This run uses the IHP SG13G2 PDK with a modified .lib file. The gates' delay, capacitance and power values were changed, so the results differ from those of the original IHP SG13G2. The other PDK files (.lef, .gds, wire RC) are unchanged.

## config.mk

```make
export PLATFORM = ihp-sg13g2
export DESIGN_NAME = barrel_unshifter_seq
export DESIGN_NICKNAME = d
export VERILOG_FILES = /design/src/rtl/shifter_pkg.sv /design/src/rtl/shift_step.sv /design/src/rtl/barrel_unshifter_seq.sv
export SDC_FILE = /design/constraint.sdc
export NUM_CORES = 1
export LEC_CHECK = 0
export BUFFER_PORTS_ARGS = -buffer_cell sg13g2_buf_2
export CAP_MARGIN = 30
export CORE_AREA = 20 20 83 86
export DETAILED_ROUTE_END_ITERATION = 16
export DIE_AREA = 0 0 103 106
export LIB_FILES = /design/modified/sg13g2_stdcell_typ_1p20V_25C.lib
export SYNTH_ARGS = -nofsm -noshare
export SYNTH_HDL_FRONTEND = slang
export SYNTH_SLANG_ARGS = --single-unit
```

## constraint.sdc

```tcl
create_clock -name clk -period 0.9 [get_ports clk]
set_input_delay 0.09 -clock clk [delete_from_list [all_inputs] [get_ports clk]]
set_output_delay 0.09 -clock clk [all_outputs]
set_load 0.02 [all_outputs]
```

## src/rtl/shifter_pkg.sv

```systemverilog
// Definitions shared by the forward barrel shifter and its iterative inverse:
// mode encodings and the unshifter state encoding.
package shifter_pkg;

   localparam logic [1:0] MODE_LSL = 2'b00;
   localparam logic [1:0] MODE_LSR = 2'b01;
   localparam logic [1:0] MODE_ROL = 2'b10;
   localparam logic [1:0] MODE_ROR = 2'b11;

   typedef enum logic [1:0] {
      IDLE  = 2'd0,
      SHIFT = 2'd1,
      DONE  = 2'd2
   } state_t;

   function automatic logic is_rotate(input logic [1:0] mode);
      return mode[1];
   endfunction

endpackage

```

## src/rtl/shift_step.sv

```systemverilog
// One-position inverse step. The mode input is the forward mode, and the step
// moves the word in the opposite direction. fill_i feeds the vacated bit.
module shift_step
   import shifter_pkg::*;
#(
   parameter int WIDTH = 4
) (
   input  logic [1:0]       mode_i,
   input  logic [WIDTH-1:0] data_i,
   input  logic             fill_i,
   output logic [WIDTH-1:0] data_o
);

   always_comb begin
      data_o = data_i;
      case (mode_i)
         MODE_LSL: data_o = {fill_i, data_i[WIDTH-1:1]};
         MODE_LSR: data_o = {data_i[WIDTH-2:0], fill_i};
         MODE_ROL: data_o = {data_i[0], data_i[WIDTH-1:1]};
         MODE_ROR: data_o = {data_i[WIDTH-2:0], data_i[WIDTH-1]};
         default:  data_o = data_i;
      endcase
   end

endmodule

```

## src/rtl/barrel_unshifter_seq.sv

```systemverilog
// Iterative inverse of the 4-mode barrel shifter: undoes one bit position per
// clock and reports which output bits are genuinely recoverable.
module barrel_unshifter_seq
   import shifter_pkg::*;
#(
   parameter int WIDTH   = 4,
   parameter int SHIFT_W = $clog2(WIDTH)
) (
   input  logic               clk,
   input  logic               rst_n,
   input  logic               in_valid,
   output logic               in_ready,
   input  logic [WIDTH-1:0]   data_in,
   input  logic [SHIFT_W-1:0] shift,
   input  logic [1:0]         mode,
   output logic               out_valid,
   input  logic               out_ready,
   output logic [WIDTH-1:0]   data_out,
   output logic [WIDTH-1:0]   known_mask
);

   state_t               state_q, state_d;
   logic [WIDTH-1:0]     data_q, data_d;
   logic [WIDTH-1:0]     mask_q, mask_d;
   logic [1:0]           mode_q, mode_d;
   logic [SHIFT_W-1:0]   cnt_q, cnt_d;
   logic [WIDTH-1:0]     step_data, step_mask;

   // Logical inverses zero-fill both data and mask; rotates ignore the fill.
   shift_step #(.WIDTH(WIDTH)) u_step_data (
      .mode_i (mode_q),
      .data_i (data_q),
      .fill_i (1'b0),
      .data_o (step_data)
   );

   shift_step #(.WIDTH(WIDTH)) u_step_mask (
      .mode_i (mode_q),
      .data_i (mask_q),
      .fill_i (1'b0),
      .data_o (step_mask)
   );

   always_ff @(posedge clk or negedge rst_n) begin
      if (!rst_n) begin
         state_q <= IDLE;
         data_q  <= '0;
         mask_q  <= '0;
         mode_q  <= MODE_LSL;
         cnt_q   <= '0;
      end else begin
         state_q <= state_d;
         data_q  <= data_d;
         mask_q  <= mask_d;
         mode_q  <= mode_d;
         cnt_q   <= cnt_d;
      end
   end

   always_comb begin
      state_d   = state_q;
      data_d    = data_q;
      mask_d    = mask_q;
      mode_d    = mode_q;
      cnt_d     = cnt_q;
      in_ready  = 1'b0;
      out_valid = 1'b0;
      case (state_q)
         IDLE: begin
            in_ready = 1'b1;
            if (in_valid) begin
               data_d  = data_in;
               mask_d  = '1;
               mode_d  = mode;
               cnt_d   = shift;
               state_d = (shift != '0) ? SHIFT : DONE;
            end
         end
         SHIFT: begin
            data_d = step_data;
            mask_d = is_rotate(mode_q) ? mask_q : step_mask;
            cnt_d  = cnt_q - SHIFT_W'(1);
            if (cnt_q == SHIFT_W'(1)) begin
               state_d = DONE;
            end
         end
         DONE: begin
            out_valid = 1'b1;
            if (out_ready) begin
               state_d = IDLE;
            end
         end
         default: state_d = IDLE;
      endcase
   end

   assign data_out   = data_q;
   assign known_mask = mask_q;

endmodule

```

## ihp-sg13g2_excerpts/config.mk

```make
# From ihp-sg13g2/config.mk (excerpt)
# A value set with ?= is a default, which the design's own settings replace.
export DONT_USE_CELLS += \
sg13g2_lgcp_1 \
sg13g2_sighold \
sg13g2_slgcp_1 \
sg13g2_dfrbp_2
export MIN_ROUTING_LAYER    ?= Metal2
export MAX_ROUTING_LAYER    ?= Metal5
```

## ihp-sg13g2_excerpts/tech.lef

```lef
# From ihp-sg13g2/lef/sg13g2_tech.lef (excerpt)
LAYER Metal2
  TYPE ROUTING ;
  DIRECTION VERTICAL ;
  PITCH 0.48 ;
  WIDTH 0.20 ;
END Metal2
LAYER Metal3
  TYPE ROUTING ;
  DIRECTION HORIZONTAL ;
  PITCH 0.42 ;
  WIDTH 0.20 ;
END Metal3
LAYER Metal4
  TYPE ROUTING ;
  DIRECTION VERTICAL ;
  PITCH 0.48 ;
  WIDTH 0.20 ;
END Metal4
LAYER Metal5
  TYPE ROUTING ;
  DIRECTION HORIZONTAL ;
  PITCH 0.42 ;
  WIDTH 0.20 ;
END Metal5
# From ihp-sg13g2/lef/sg13g2_stdcell.lef (excerpt)
SITE CoreSite
  CLASS CORE ;
  SIZE 0.48 BY 3.78 ;
END CoreSite
```

## ihp-sg13g2_excerpts/setRC.tcl

```tcl
# From ihp-sg13g2/setRC.tcl (excerpt)
# kohm/um and pF/um, for estimates until the routed wires are extracted.
set_layer_rc -layer Metal2 -resistance 2.53519E-03 -capacitance 1.69121E-04
set_layer_rc -layer Metal3 -resistance 1.54329E-03 -capacitance 1.82832E-04
set_layer_rc -layer Metal4 -resistance 6.31424E-04 -capacitance 1.66454E-04
set_layer_rc -layer Metal5 -resistance 6.84051E-04 -capacitance 8.57431E-05
set_wire_rc -signal -resistance 2.07259E-03 -capacitance 1.73072E-04
set_wire_rc -clock -resistance 2.48603E-03 -capacitance 1.44812E-04
```

## ihp-sg13g2_excerpts/modified/cells.lib

```liberty
/* modified .lib: these are not the original PDK's values */
/* An excerpt, not the whole library; the values are the modified ones that the flow read. Cells:
   for some kinds of gate, the type with the most instances after synthesis of the first run. It
   also covers part of the worst setup path after synthesis of the first run. Delay tables are given
   for some arcs of that path, cut to the rows and columns near its slews and loads. Of an arc's
   conditions, only those that set its delay on the path are kept. The other tables are samples, cut
   to their first index points. Other cells, attributes and tables are omitted. */
/* /design/modified/sg13g2_stdcell_typ_1p20V_25C.lib (modified) */
library (sg13g2_stdcell_typ_1p20V_25C) {
  delay_model : table_lookup;
  capacitive_load_unit (1,pf);
  leakage_power_unit : "1pW";
  time_unit : "1ns";
  voltage_unit : "1V";
  nom_voltage : 1.2;
  power_lut_template (POWER_7x7ds1) {
    variable_1 : input_transition_time;
    variable_2 : total_output_net_capacitance;
  }
  lu_table_template (TIMING_DELAY_7x7ds1) {
    variable_1 : input_net_transition;
    variable_2 : total_output_net_capacitance;
  }
  power_lut_template (passive_POWER_7x1ds1) {
    variable_1 : input_transition_time;
  }
  cell (sg13g2_a221oi_1) {
    area : 14.5152;
    cell_leakage_power : 382.012;
    pin (Y) {
      direction : "output";
      function : "!((A1*A2)+(B1*B2)+C1)";
      timing () {
        related_pin : "A1";
        timing_sense : negative_unate;
        timing_type : combinational;
        cell_rise (TIMING_DELAY_7x7ds1) {
          index_1 ("0.0186, 0.0966");
          index_2 ("0.001, 0.0234");
          values ( \
            "0.113197, 0.325791", \
            "0.143245, 0.358068" \
          );
        }
      }
    }
    pin (A1) {
      direction : "input";
      capacitance : 0.00278856;
    }
    pin (A2) {
      direction : "input";
      capacitance : 0.00282232;
    }
    pin (B1) {
      direction : "input";
      capacitance : 0.00274906;
    }
    pin (B2) {
      direction : "input";
      capacitance : 0.00283935;
    }
    pin (C1) {
      direction : "input";
      capacitance : 0.00268455;
    }
  }
  cell (sg13g2_and2_1) {
    area : 9.072;
    cell_leakage_power : 217.424;
    pin (X) {
      direction : "output";
      function : "(A*B)";
      timing () {
        related_pin : "A";
        timing_sense : positive_unate;
        timing_type : combinational;
        cell_rise (TIMING_DELAY_7x7ds1) {
          index_1 ("0.0186, 0.0966");
          index_2 ("0.001, 0.0234, 0.039");
          values ( \
            "0.0656345, 0.133731, 0.176997", \
            "0.0975023, 0.166563, 0.209753" \
          );
        }
      }
    }
    pin (A) {
      direction : "input";
      capacitance : 0.00190692;
    }
    pin (B) {
      direction : "input";
      capacitance : 0.00190209;
    }
  }
  cell (sg13g2_buf_8) {
    area : 23.5872;
    cell_leakage_power : 1253.77;
    pin (X) {
      direction : "output";
      function : "A";
      timing () {
        related_pin : "A";
        timing_sense : positive_unate;
        timing_type : combinational;
        cell_rise (TIMING_DELAY_7x7ds1) {
          index_1 ("0.0186, 0.0966");
          index_2 ("0.001, 0.1872");
          values ( \
            "0.094421, 0.217522", \
            "0.158317, 0.283405" \
          );
        }
      }
    }
    pin (A) {
      direction : "input";
      capacitance : 0.00805183;
    }
  }
  cell (sg13g2_dfrbpq_1) {
    area : 48.9888;
    cell_leakage_power : 959.77;
    pin (Q) {
      direction : "output";
      function : "IQ";
      timing () {
        related_pin : "CLK";
        timing_sense : non_unate;
        timing_type : rising_edge;
        cell_fall (TIMING_DELAY_7x7ds1) {
          index_1 ("0.0186, 0.0966, 0.174");
          index_2 ("0.001, 0.0234, 0.039");
          values ( \
            "0.195942, 0.26558, 0.309538", \
            "0.243705, 0.313503, 0.357636", \
            "0.275815, 0.345576, 0.38966" \
          );
        }
      }
    }
    pin (CLK) {
      direction : "input";
      capacitance : 0.00202187;
      internal_power () {
        rise_power (passive_POWER_7x1ds1) {
          index_1 ("0.0186, 0.0966, 0.174");
          values ( \
            "0.00972118, 0.00938124, 0.00940447" \
          );
        }
      }
    }
    pin (D) {
      direction : "input";
      capacitance : 0.00103632;
    }
    pin (RESET_B) {
      direction : "input";
      capacitance : 0.00371326;
    }
    ff (IQ,IQN) {
      clear : "RESET_B'";
      clocked_on : "CLK";
      next_state : "D";
    }
  }
  cell (sg13g2_inv_1) {
    area : 5.4432;
    cell_leakage_power : 97.655;
    pin (Y) {
      direction : "output";
      function : "!(A)";
      timing () {
        related_pin : "A";
        timing_sense : negative_unate;
        timing_type : combinational;
        cell_rise (TIMING_DELAY_7x7ds1) {
          index_1 ("0.0186, 0.0966, 0.174");
          index_2 ("0.001, 0.0234, 0.039");
          values ( \
            "0.0193308, 0.0798031, 0.120449", \
            "0.0374434, 0.119736, 0.162001", \
            "0.0464917, 0.151368, 0.198563" \
          );
        }
      }
    }
    pin (A) {
      direction : "input";
      capacitance : 0.0029248;
    }
  }
  cell (sg13g2_mux2_1) {
    area : 18.144;
    cell_leakage_power : 371.972;
    pin (X) {
      direction : "output";
      function : "(!S*A0)+(S*A1)";
      timing () {
        related_pin : "S";
        timing_sense : negative_unate;
        timing_type : combinational;
        when : "(A0 * !A1)";
        cell_fall (TIMING_DELAY_7x7ds1) {
          index_1 ("0.0966, 0.174");
          index_2 ("0.001, 0.0234");
          values ( \
            "0.21843, 0.302256", \
            "0.245448, 0.329124" \
          );
        }
      }
      internal_power () {
        related_pin : "S";
        rise_power (POWER_7x7ds1) {
          index_1 ("0.0186, 0.0966, 0.174");
          index_2 ("0.001, 0.0234");
          values ( \
            "0.0104383, 0.010876", \
            "0.0103332, 0.0107487", \
            "0.0102974, 0.0106314" \
          );
        }
      }
    }
    pin (A0) {
      direction : "input";
      capacitance : 0.0020298;
    }
    pin (A1) {
      direction : "input";
      capacitance : 0.00210577;
    }
    pin (S) {
      direction : "input";
      capacitance : 0.00368673;
    }
  }
  cell (sg13g2_nand2b_1) {
    area : 9.072;
    cell_leakage_power : 226.368;
    pin (Y) {
      direction : "output";
      function : "!(!A_N*B)";
      internal_power () {
        related_pin : "B";
        rise_power (POWER_7x7ds1) {
          index_1 ("0.0186, 0.0966");
          index_2 ("0.001, 0.0234");
          values ( \
            "0.00207782, 0.00223354", \
            "0.00193069, 0.00209939" \
          );
        }
      }
    }
    pin (A_N) {
      direction : "input";
      capacitance : 0.00161437;
    }
    pin (B) {
      direction : "input";
      capacitance : 0.00217827;
    }
  }
  cell (sg13g2_nand2b_2) {
    area : 14.5152;
    pin (Y) {
      direction : "output";
      function : "!(!A_N*B)";
      timing () {
        related_pin : "A_N";
        timing_sense : positive_unate;
        timing_type : combinational;
        cell_fall (TIMING_DELAY_7x7ds1) {
          index_1 ("0.0186, 0.0966, 0.174");
          index_2 ("0.001, 0.0468, 0.078");
          values ( \
            "0.125478, 0.280467, 0.379911", \
            "0.182357, 0.33768, 0.437252", \
            "0.221323, 0.378558, 0.478166" \
          );
        }
      }
    }
    pin (A_N) {
      direction : "input";
      capacitance : 0.00158377;
    }
    pin (B) {
      direction : "input";
      capacitance : 0.00404328;
    }
  }
  cell (sg13g2_nor2_2) {
    area : 10.8864;
    pin (Y) {
      direction : "output";
      function : "!(A+B)";
      timing () {
        related_pin : "B";
        timing_sense : negative_unate;
        timing_type : combinational;
        cell_rise (TIMING_DELAY_7x7ds1) {
          index_1 ("0.0186, 0.0966, 0.174");
          index_2 ("0.001, 0.0234");
          values ( \
            "0.0490762, 0.156921", \
            "0.0815041, 0.210522", \
            "0.0981907, 0.255349" \
          );
        }
      }
    }
    pin (A) {
      direction : "input";
      capacitance : 0.00574529;
    }
    pin (B) {
      direction : "input";
      capacitance : 0.00554828;
    }
  }
  cell (sg13g2_nor2b_1) {
    area : 9.072;
    cell_leakage_power : 306.106;
    pin (Y) {
      direction : "output";
      function : "!(A+!B_N)";
    }
    pin (A) {
      direction : "input";
      capacitance : 0.00289425;
    }
    pin (B_N) {
      direction : "input";
      capacitance : 0.00224327;
    }
  }
  cell (sg13g2_o21ai_1) {
    area : 9.072;
    cell_leakage_power : 300.137;
    pin (Y) {
      direction : "output";
      function : "!((A1+A2)*B1)";
      timing () {
        related_pin : "A1";
        timing_sense : negative_unate;
        timing_type : combinational;
        cell_rise (TIMING_DELAY_7x7ds1) {
          index_1 ("0.0186, 0.0966, 0.174");
          index_2 ("0.001, 0.0234, 0.039");
          values ( \
            "0.102936, 0.344386, 0.509715", \
            "0.146836, 0.394289, 0.560055", \
            "0.175381, 0.436998, 0.60337" \
          );
        }
      }
    }
    pin (A1) {
      direction : "input";
      capacitance : 0.0028321;
    }
    pin (A2) {
      direction : "input";
      capacitance : 0.0028061;
    }
    pin (B1) {
      direction : "input";
      capacitance : 0.00269609;
    }
  }
  cell (sg13g2_or2_2) {
    area : 10.8864;
    cell_leakage_power : 332.876;
    pin (X) {
      direction : "output";
      function : "(A+B)";
      timing () {
        related_pin : "A";
        timing_sense : positive_unate;
        timing_type : combinational;
        cell_rise (TIMING_DELAY_7x7ds1) {
          index_1 ("0.0186, 0.0966, 0.174");
          index_2 ("0.001, 0.0468, 0.078");
          values ( \
            "0.0699063, 0.145096, 0.190933", \
            "0.113528, 0.189525, 0.235344", \
            "0.143327, 0.221574, 0.267317" \
          );
        }
      }
    }
    pin (A) {
      direction : "input";
      capacitance : 0.00181751;
    }
    pin (B) {
      direction : "input";
      capacitance : 0.00168989;
    }
  }
}
```

Results with the modified .lib:
=== Use of the excerpt's cells after synthesis of the first run ===
{| class="wikitable"
|+ Instances and area
! cell type !! number !! total area (µm²)
|-
| dfrbpq_1 || 14 || 685.8
|-
| nand2b_1 || 8 || 72.6
|-
| mux2_1 || 7 || 127.0
|-
| inv_1 || 7 || 38.1
|-
| a221oi_1 || 5 || 72.6
|-
| nor2b_1 || 5 || 45.4
|-
| o21ai_1 || 4 || 36.3
|-
| buf_8 || 2 || 47.2
|-
| and2_1 || 2 || 18.1
|-
| nand2b_2 || 1 || 14.5
|-
| nor2_2 || 1 || 10.9
|-
| or2_2 || 1 || 10.9
|-
| other types (10) || 30 || 282.9
|-
| total || 87 || 1462.3
|}

=== Slew, load and delay along the worst setup path after synthesis of the first run ===
Ideal clock, no wire load.

* Kind: flip-flop to flip-flop
* Launch clock arrival: 0.0000 ns

{| class="wikitable"
|+ Arc by arc
! cell type !! timing arc !! edges !! input transition (ns) !! load capacitance (pF) !! cell delay (ns)
|-
| dfrbpq_1 || CLK -> Q || rise -> fall || 0.0000 || 0.0188 || 0.2400
|-
| nand2b_2 || A_N -> Y || fall -> fall || 0.0833 || 0.0220 || 0.2437
|-
| nor2_2 || B -> Y || fall -> rise || 0.1178 || 0.0074 || 0.1254
|-
| mux2_1 || S -> X || rise -> fall || 0.1034 || 0.0010 || 0.2210
|}

* Arrival time: 0.8300 ns
* Data required time: 0.7419 ns
* Slack: -0.0881 ns

Results with the modified .lib:
==> results of run 1 <==
[cell usage after synthesis, types with 2 or more instances]
master	n	share of area [%]
inv_1	7	2.6
nand3_1	7	4.3
nand2_1	5	2.5
o21ai_1	4	2.5
nor3_1	3	1.9
nand3b_1	2	1.7
nand2b_1	8	5.0
nor2_1	4	2.0
and2_1	2	1.2
mux2_1	7	8.7
a21oi_1	3	1.9
dfrbpq_1	14	47
a221oi_1	5	5.0
a22oi_1	3	2.2
nor2b_1	5	3.1
buf_8	2	3.2
[cell usage in the layout (no fill, tap or decap), types with 3 or more instances in the layout]
master    netlist  final
buf_2           0     19
buf_1           0     18
buf_8           2     15
dfrbpq_2        0     10
nand2b_1        8      8
inv_1           7      7
mux2_1          7      7
nand3_1         7      7
a221oi_1        5      5
nand2_1         5      4
nor2b_1         5      4
o21ai_1         4      4
dfrbpq_1       14      4
nor2_2          1      3
a21oi_1         3      3
a22oi_1         3      3
[sequential cells by signal (all words and copies together), names as in the netlist]
name / count
data_out: 4
state_q: 2
mode_q: 2
known_mask: 4
cnt_q: 2
[cell families after synthesis]
logic type / after synthesis / share of synthesized area, %
flops: 14 / 46.90
buf+inv: 10 / 6.824
compound gates: 16 / 12.52
mux: 7 / 8.686
simple gates: 40 / 25.06
[routing by layer]
layer,part of all wire [%],GRT usage [%],wire [um],vias to the layer above
Metal1,-,-,-,413
Metal2,53,10.71,1668,333
Metal3,46,6.715,1447,12
Metal4,1.5,0,49,0
Metal5,0,0,0,-
[how the worst max path moves through the flow]
stage                        to        from
CTS                    in_ready  state_q[1]
finish                 in_ready  state_q[1]
global route          out_valid  state_q[0]
detailed placement  data_out[3]  state_q[0]
floorplan             mode_q[1]  state_q[0]
global placement      mode_q[0]  state_q[0]
[through the flow]
stage	util, %	hold WS (ns)	setup TNS, ns	instance area, um2	power (mW)
global route	55.58	0.02564	-4.220	2097	3.453
detailed placement	46.54	0.3513	-1.849	1756	2.490
global placement	46.54	0.3468	-1.044	1756	2.434
finish	55.58	0.05421	-3.000	2097	3.255
CTS	53.46	0.04546	-3.146	2018	3.143
floorplan	-	0.2132	-0.3579	1477	2.066
[cell type report]
type / instances / area (um2)
repair buffers: 48 / 622.3
flip-flops and latches: 14 / 704.0
multi-input cells: 63 / 698.5
clock buffers: 4 / 34.47
fillers: 209 / 1677
inverters: 7 / 38.10
[power breakdown]
group | switching, mW | internal, mW
combinational | 0.624 | 1.14
clock | 0.106 | 0.0917
sequential | 0.206 | 1.08
total | 0.935 | 2.32
[timing repair]
action / in CTS / in global routing
endpoints found under the setup margin: 24 / 24
pin swaps: 5 / 4
resized for setup: 21 / 9
setup buffers: 8 / 4
==> key figures, run 1 <==
Synth
  • Post-synth cell types: 22
  • Yosys warning count: 1
  • Main flop type after synthesis: dfrbpq_1
  • Flop and latch count out of synthesis: 14
  • Synthesized area per cell: 16.81 um2
  • Gate Count Post-Synth: 87
  • Synthesized net count: 99
  • Post-synthesis sequential area ratio: 46.90%
  • Synth Cell Area: 0.001462 mm2

Global routing
  • GR Overflow Total: 0
  • Overall Global Routing Usage: 4.210%
  • Largest net degree at the start of global routing: 9
  • Global-route wire length before repair: 5004 um
  • Initial antenna violation count: 0
  • Vias in the first global route: 813

Clock tree
  • # H-tree levels: 1
  • Root Buffer: buf_2
  • Clock-pin slew on the worst setup and hold paths: 0.11 ns
  • TritonCTS clock tree: done
  • Clock buffer depth: 2
  • TritonCTS Buffers: 3
  • Cts hold-fix bufs: 0
  • Clock Sinks: 14
  • Later-pin clock latency in the skew report: 0.30 ns

Route
  • Via count: 758
  • ANT nets after route: 0
  • Post-Route WL: 3165 um
  • Per-cell routed wire length: 23.27 um
  • DRT Pass-1 Iters: 4
  • Starting DRC count in detailed routing: 44
  • Vias per cell: 5.574
  • # DRC: 0

Status
  • Status: finished, violations left
  • Failing checks: negative setup slack

STA
  • Post-layout min period: 1.147 ns
  • Slew margin rel.: 91.88%
  • Maximum clock rate: 872.1 MHz
  • Final Worst Setup Slack: -0.2466 ns
  • Setup violators final: 16
  • Final slew viol count: 0
  • Final Cycle Share: 127.4%
  • Count of final hold-check violations: 0
  • Unrepaired setup endpoints after global routing: yes
  • Skew final: 0.005732 ns
  • Max-fanout violation count: 0
  • Measured slew at the worst slew-check pin: 0.2036 ns

Critical path
  • Worst path depth: 3
  • Critical path's top delay family: buffers and inverters
  • Reg2reg setup slack: -0.23 ns
  • Cell Chain, Critical Path: buf_8 > nor2_2 > buf_2
  • Worst flop-to-flop path endpoint: data_out[0]
  • CP peak stage delay: 0.32 ns
  • Critical-path top delay cell: dfrbpq_2
  • Reg2reg path depth: 5
  • Crit Path Category: flip-flop to primary output
  • CP bufs+invs: 2
  • Crit path max fanout: 5
  • Reg-to-Reg Start: state_q[1]
  • Critical Path AT: 1.06 ns
  • CP Data Required Time: 0.81 ns
  • Crit. End Element: primary output
  • CP Launch Type: flip-flop

Finish
  • Share of post-route cells with drive strength above 1: 39.71%
  • Antenna diodes: 0
  • Nets: 149
  • Area Growth Syn to Fin: 43.42%
  • Final Non-Filler Cells: 136

Floorplan
  • Core footprint: 0.003774 mm2
  • Initial Util: 38.75%
  • I/O pins: 22
  • Die X: 103 um
  • Die height: 106 um
  • Well Taps: 0
  • Die area: 0.01092 mm2
  • FP Rows: 16

Power
  • Worst ir drop on vdd: 14.56 mV
  • Total leakage power: 221.6 nW
  • PD cells: 1552 mW/mm2

Worst hold path
  • Hold path start: mode[1]
  • Tightest Hold Check Type: input pin to flip-flop
  • Hold path depth: 2
  • Hold endpoint: mode_q[1]

Placed design
  • Hpwl dp: 2462 um
  • Dpl ws: -0.2037 ns
  • PortBufs: 21
  • Placed Cells: 122
  • Final GP Congestion: 0.5145

Flow run
  • Maxcap violations: 0
No activity file was read; power rests on OpenSTA's default activity.
==> run 2: changes to the inputs <==
--- a/config.mk
+++ b/config.mk
@@ -7,10 +7,13 @@
 export LEC_CHECK = 0
 export BUFFER_PORTS_ARGS = -buffer_cell sg13g2_buf_2
 export CAP_MARGIN = 30
-export CORE_AREA = 20 20 83 86
+export CELL_PAD_IN_SITES_DETAIL_PLACEMENT = 1
+export CELL_PAD_IN_SITES_GLOBAL_PLACEMENT = 2
+export CORE_MARGIN = 20
+export CORE_UTILIZATION = 31
 export DETAILED_ROUTE_END_ITERATION = 16
-export DIE_AREA = 0 0 103 106
 export LIB_FILES = /design/modified/sg13g2_stdcell_typ_1p20V_25C.lib
+export PLACE_DENSITY_LB_ADDON = 0.1
 export SYNTH_ARGS = -nofsm -noshare
 export SYNTH_HDL_FRONTEND = slang
 export SYNTH_SLANG_ARGS = --single-unit
Results with the modified .lib:
==> run 2 against run 1 <==
Net effect: largest power group unchanged; critical path type is now flip-flop to flip-flop; die area up 8.2%; global-route usage up 0.15 points; largest cell class unchanged; the flow still finishes with violations (negative setup slack); total power down 3.0%; first-iteration DRC count down 61%; fmax down 5.9%; sequential cell count unchanged.
==> key figures, run 2 (same netlist as run 1, synthesis figures left out) <==
STA
  • Count of final hold-check violations: 0
  • Setup violators final: 16
  • Max-fanout violation count: 0
  • Measured slew at the worst slew-check pin: 0.1948 ns
  • Final slew viol count: 0
  • Slew margin rel.: 92.23%
  • Maximum clock rate: 820.6 MHz
  • Final Cycle Share: 135.4%
  • Final Worst Setup Slack: -0.3186 ns
  • Unrepaired setup endpoints after global routing: yes
  • Post-layout min period: 1.219 ns
  • Skew final: 0.008920 ns

Route
  • Starting DRC count in detailed routing: 17
  • # DRC: 0
  • Via count: 785
  • Per-cell routed wire length: 24.71 um
  • Post-Route WL: 3435 um
  • Vias per cell: 5.647
  • ANT nets after route: 0
  • DRT Pass-1 Iters: 4

Critical path
  • Cell Chain, Critical Path: buf_1 > nor2b_2 > nand3_1 > mux2_1
  • Critical Path AT: 1.40 ns
  • Worst Setup SP: state_q[0]
  • Crit path max fanout: 6
  • Reg-to-Reg Start: state_q[0]
  • CP Data Required Time: 1.08 ns
  • CP Launch Type: flip-flop
  • Reg2reg path depth: 4
  • Crit Path Category: flip-flop to flip-flop
  • CP peak stage delay: 0.32 ns
  • Crit. End Element: flip-flop
  • Critical-path top delay cell: dfrbpq_2

Finish
  • Nets: 152
  • Commonest cells after routing, fill and taps aside: buf_1, buf_2, buf_8, dfrbpq_2, nand2b_1
  • Share of post-route cells with drive strength above 1: 37.41%
  • Most common cell after layout, fill and taps aside: buf_1
  • Final instance area: 0.002076 mm2
  • Area Growth Syn to Fin: 41.94%
  • FILL cells: 314
  • Final Non-Filler Cells: 139
  • Antenna diodes: 0

Clock tree
  • Clock-pin slew on the worst setup and hold paths: 0.12 ns
  • # H-tree levels: 1
  • Root Buffer: buf_2
  • TritonCTS Buffers: 3
  • TritonCTS clock tree: done
  • Clock Sinks: 14
  • Clock buffer depth: 2
  • Later-pin clock latency in the skew report: 0.31 ns

Floorplan
  • FP Rows: 17
  • Die area: 0.01181 mm2
  • Well Taps: 0
  • I/O pins: 22
  • Core footprint: 0.004380 mm2
  • Initial Util: 33.39%
  • Die height: 108.7 um
  • Die X: 108.7 um

Placed design
  • Hpwl dp: 2587 um
  • Final GP Congestion: 0.4888
  • PortBufs: 21
  • Placed Cells: 121
  • Dpl cell area: 0.001736 mm2
  • Dpl ws: -0.1736 ns

Power
  • Total leakage power: 262.3 nW
  • PD cells: 1521 mW/mm2
  • Switching Power: 0.9350 mW
  • Combinational power share: 52.9%
  • Sequential fraction of design power: 40.5%
  • Clock power frac: 6.6%
  • Switching share of power: 29.61%
  • Internal: 2.223 mW
  • Worst ir drop on vdd: 5.164 mV

Worst hold path
  • Hold path start: mode[0]
  • Hold path depth: 2
  • Tightest Hold Check Type: input pin to flip-flop

Global routing
  • Global-route wire length before repair: 5688 um
  • Overall Global Routing Usage: 4.358%
  • Vias in the first global route: 866
  • GR Overflow Total: 0
  • Largest net degree at the start of global routing: 9
  • Initial antenna violation count: 0

Status
  • Failing checks: negative setup slack
  • Status: finished, violations left

Flow run
  • Maxcap violations: 0
[run 2: what timing repair did]
item | in CTS | in global routing
pin swaps | 6 | 5
setup buffers | 11 | 3
resized for setup | 21 | 5
hold buffers | 0 | 1
endpoints found under the setup margin | 24 | 24
endpoints found under the hold margin | 0 | 1
[run 2: final timing paths]
| path | endpoint | slack, ns |
|---|---|---|
| min | mode_q[0] | 0.04 |
| max in group asynchronous | known_mask[1] | 0.51 |
| min in group asynchronous | known_mask[0] | 0.17 |
| min reg2reg | cnt_q[1] | 0.40 |
| max reg2reg | known_mask[1] | -0.32 |
| max | known_mask[1] | -0.32 |
[run 2: per-stage QoR]
stage / util (%) / hold WS, ns / TNS (ns) / power, mW
floorplan: - / 0.2132 / -0.3579 / 2.066
global placement: 39.64 / 0.3554 / -1.354 / 2.447
detailed placement: 39.64 / 0.3628 / -1.513 / 2.456
CTS: 45.94 / 0.02886 / -3.542 / 3.084
global route: 47.39 / 0.01108 / -5.196 / 3.393
finish: 47.39 / 0.04019 / -3.459 / 3.158
[run 2: critical path, delay by kind of cell, from the launching register on]
| kind | cells | cell delay [ns] |
|---|---|---|
| mux | 1 | 0.19 |
| flops | 1 | 0.32 |
| buf+inv | 1 | 0.15 |
| simple gates | 2 | 0.44 |
[run 2: layer usage]
layer | up-vias | wire, um | track usage (%)
Metal5 | - | 0 | 0
Metal4 | 0 | 0 | 0
Metal3 | 0 | 1565 | 7.109
Metal2 | 366 | 1869 | 10.78
Metal1 | 419 | - | -
[run 2: final cells by class]
cell class / instances / area, um2 / share of cell area (%)
clock buffers: 4 / 34.47 / 1.661
repair buffers: 51 / 606.0 / 29.20
inverters: 7 / 38.10 / 1.836
flip-flops and latches: 14 / 705.8 / 34.00
multi-input cells: 63 / 691.3 / 33.30
[run 2: power groups by stage]
stage | sequential, mW | clock, mW | combinational [mW]
3_3_place_gp | 1.27 | 0 | 1.18
5_1_grt | 1.32 | 0.244 | 1.83
6_report | 1.28 | 0.207 | 1.67
4_1_cts | 1.28 | 0.215 | 1.59
3_5_place_dp | 1.27 | 0 | 1.19
2_1_floorplan | 1.29 | 0 | 0.772
==> run 3: changes to the inputs <==
--- a/config.mk
+++ b/config.mk
@@ -14,6 +14,7 @@
 export DETAILED_ROUTE_END_ITERATION = 16
 export LIB_FILES = /design/modified/sg13g2_stdcell_typ_1p20V_25C.lib
 export PLACE_DENSITY_LB_ADDON = 0.1
+export REMOVE_ABC_BUFFERS = 1
 export SYNTH_ARGS = -nofsm -noshare
 export SYNTH_HDL_FRONTEND = slang
 export SYNTH_SLANG_ARGS = --single-unit
Results with the modified .lib:
==> run 3 against run 2 <==
Net effect: the flow still finishes with violations (negative setup slack); clock skew increased by 0.012 ns; fmax is 6.9% higher; worst setup slack gained 0.079 ns; clock power fell by 6%; final cell count down 2.9%; sequential power barely moved; via count decreased by 3.7%; first-iteration DRC count up 12%; global-route usage shrank 0.11 points; combinational power barely moved; non-clock buffer count decreased by 3; largest power group unchanged; highest routed layer is now Metal4.
==> key figures, run 3 (same netlist as run 1, synthesis figures left out) <==
Status
  • Status: finished, violations left
  • Failing checks: negative setup slack

Floorplan
  • Well Taps: 0
  • Die X: 108.7 um
  • Die height: 108.7 um
  • I/O pins: 22
  • Die area: 0.01181 mm2
  • FP Rows: 17
  • Core footprint: 0.004380 mm2
  • Initial Util: 33.39%

Finish
  • FILL cells: 312
  • Nets: 149
  • Commonest cells after routing, fill and taps aside: buf_2, buf_1, buf_8, dfrbpq_2, nand2b_1
  • Multi-input gate area: 705.8 um2
  • Most common cell after layout, fill and taps aside: buf_2
  • Register area: 704.0 um2
  • Final instance area: 0.002068 mm2
  • Area Growth Syn to Fin: 41.44%
  • Antenna diodes: 0
  • Share of post-route cells with drive strength above 1: 40.74%

Route
  • Via count: 756
  • # DRC: 0
  • Vias per cell: 5.600
  • Post-Route WL: 3448 um
  • DRT Pass-1 Iters: 4
  • Starting DRC count in detailed routing: 19
  • Per-cell routed wire length: 25.54 um
  • ANT nets after route: 0

STA
  • Post-layout min period: 1.140 ns
  • Count of final hold-check violations: 0
  • Unrepaired setup endpoints after global routing: yes
  • Setup violators final: 17
  • Slew margin rel.: 93.21%
  • Measured slew at the worst slew-check pin: 0.1704 ns
  • Final Cycle Share: 126.6%
  • Max-fanout violation count: 0
  • Setup TNS: -3.292 ns
  • Skew final: 0.02112 ns
  • Maximum clock rate: 877.4 MHz
  • Final Worst Setup Slack: -0.2397 ns
  • Final slew viol count: 0

Clock tree
  • # H-tree levels: 1
  • Clock Sinks: 14
  • Root Buffer: buf_2
  • TritonCTS Buffers: 3
  • Clock buffer depth: 2
  • TritonCTS clock tree: done
  • Cts hold-fix bufs: 0
  • Later-pin clock latency in the skew report: 0.31 ns
  • Clock-pin slew on the worst setup and hold paths: 0.14 ns

Placed design
  • Final GP Congestion: 0.5091
  • PortBufs: 21
  • Hpwl dp: 2709 um
  • Dpl cell area: 0.001738 mm2

Power
  • PD cells: 1533 mW/mm2
  • Total leakage power: 264.0 nW
  • Worst ir drop on vdd: 8.482 mV

Critical path
  • Crit path max fanout: 4
  • Crit Path Category: flip-flop to flip-flop
  • Crit. End Element: flip-flop
  • CP Launch Type: flip-flop
  • CP Data Required Time: 1.06 ns
  • Critical Path AT: 1.30 ns

Flow run
  • Maxcap violations: 0

Global routing
  • Vias in the first global route: 884
  • Overall Global Routing Usage: 4.246%
  • Largest net degree at the start of global routing: 9
  • GR Overflow Total: 0
  • Initial antenna violation count: 0
  • Global-route wire length before repair: 5709 um

Worst hold path
  • Tightest Hold Check Type: input pin to flip-flop
[run 3: through the flow]
step	utilization, %	instances	total power [mW]	hold slack [ns]	worst slack [ns]
CTS	45.69	132	3.097	0.05075	-0.2336
detailed placement	39.69	122	2.444	0.3585	-0.2191
floorplan	-	84	1.908	0.2132	-0.1776
global placement	39.69	122	2.416	0.3457	-0.1881
finish	47.22	135	3.171	0.05707	-0.2397
global route	47.22	135	3.391	0.03093	-0.3141
[run 3: repair_timing]
| item | 4_1_cts | 5_1_grt |
|---|---|---|
| resized for setup | 26 | 8 |
| pin swaps | 2 | 3 |
| endpoints found under the setup margin | 23 | 23 |
| setup buffers | 7 | 3 |
[run 3: area by class of cell]
cell class	instances	share of cell area (%)
multi-input combinational	63	34.12
clock buffer	3	1.316
sequential	14	34.04
timing repair buffer	48	28.68
inverter	7	1.842
[run 3: where the power goes]
group / internal, mW / switching (mW)
Combinational: 1.06 / 0.623
Clock: 0.0782 / 0.117
Sequential: 1.08 / 0.210
Total: 2.22 / 0.949
[run 3: final timing paths]
| kind | from | endpoint | slack, ns | cells after the start |
|---|---|---|---|---|
| setup / recovery | state_q[1] | mode_q[0] | -0.24 | 4 |
| hold / removal | mode[1] | mode_q[1] | 0.06 | 2 |
| setup reg to reg | state_q[1] | mode_q[0] | -0.24 | 4 |
| hold reg to reg | cnt_q[1] | cnt_q[1] | 0.40 | 2 |
| max in group asynchronous | rst_n | mode_q[1] | 0.57 | 2 |
| min in group asynchronous | rst_n | data_out[0] | 0.20 | 2 |
[run 3: critical path, cell delays in order (launching register included)]
cell and delay [ns]:
dfrbpq_2 0.31, buf_2 0.17, buf_8 0.15, nor2_2 0.12
mux2_1 0.24
[run 3: routing by layer]
metal,wire (um),vias up,track usage (%)
Metal5,0,-,0
Metal4,1,0,0
Metal3,1488,2,6.571
Metal2,1958,343,10.98
Metal1,-,411,-
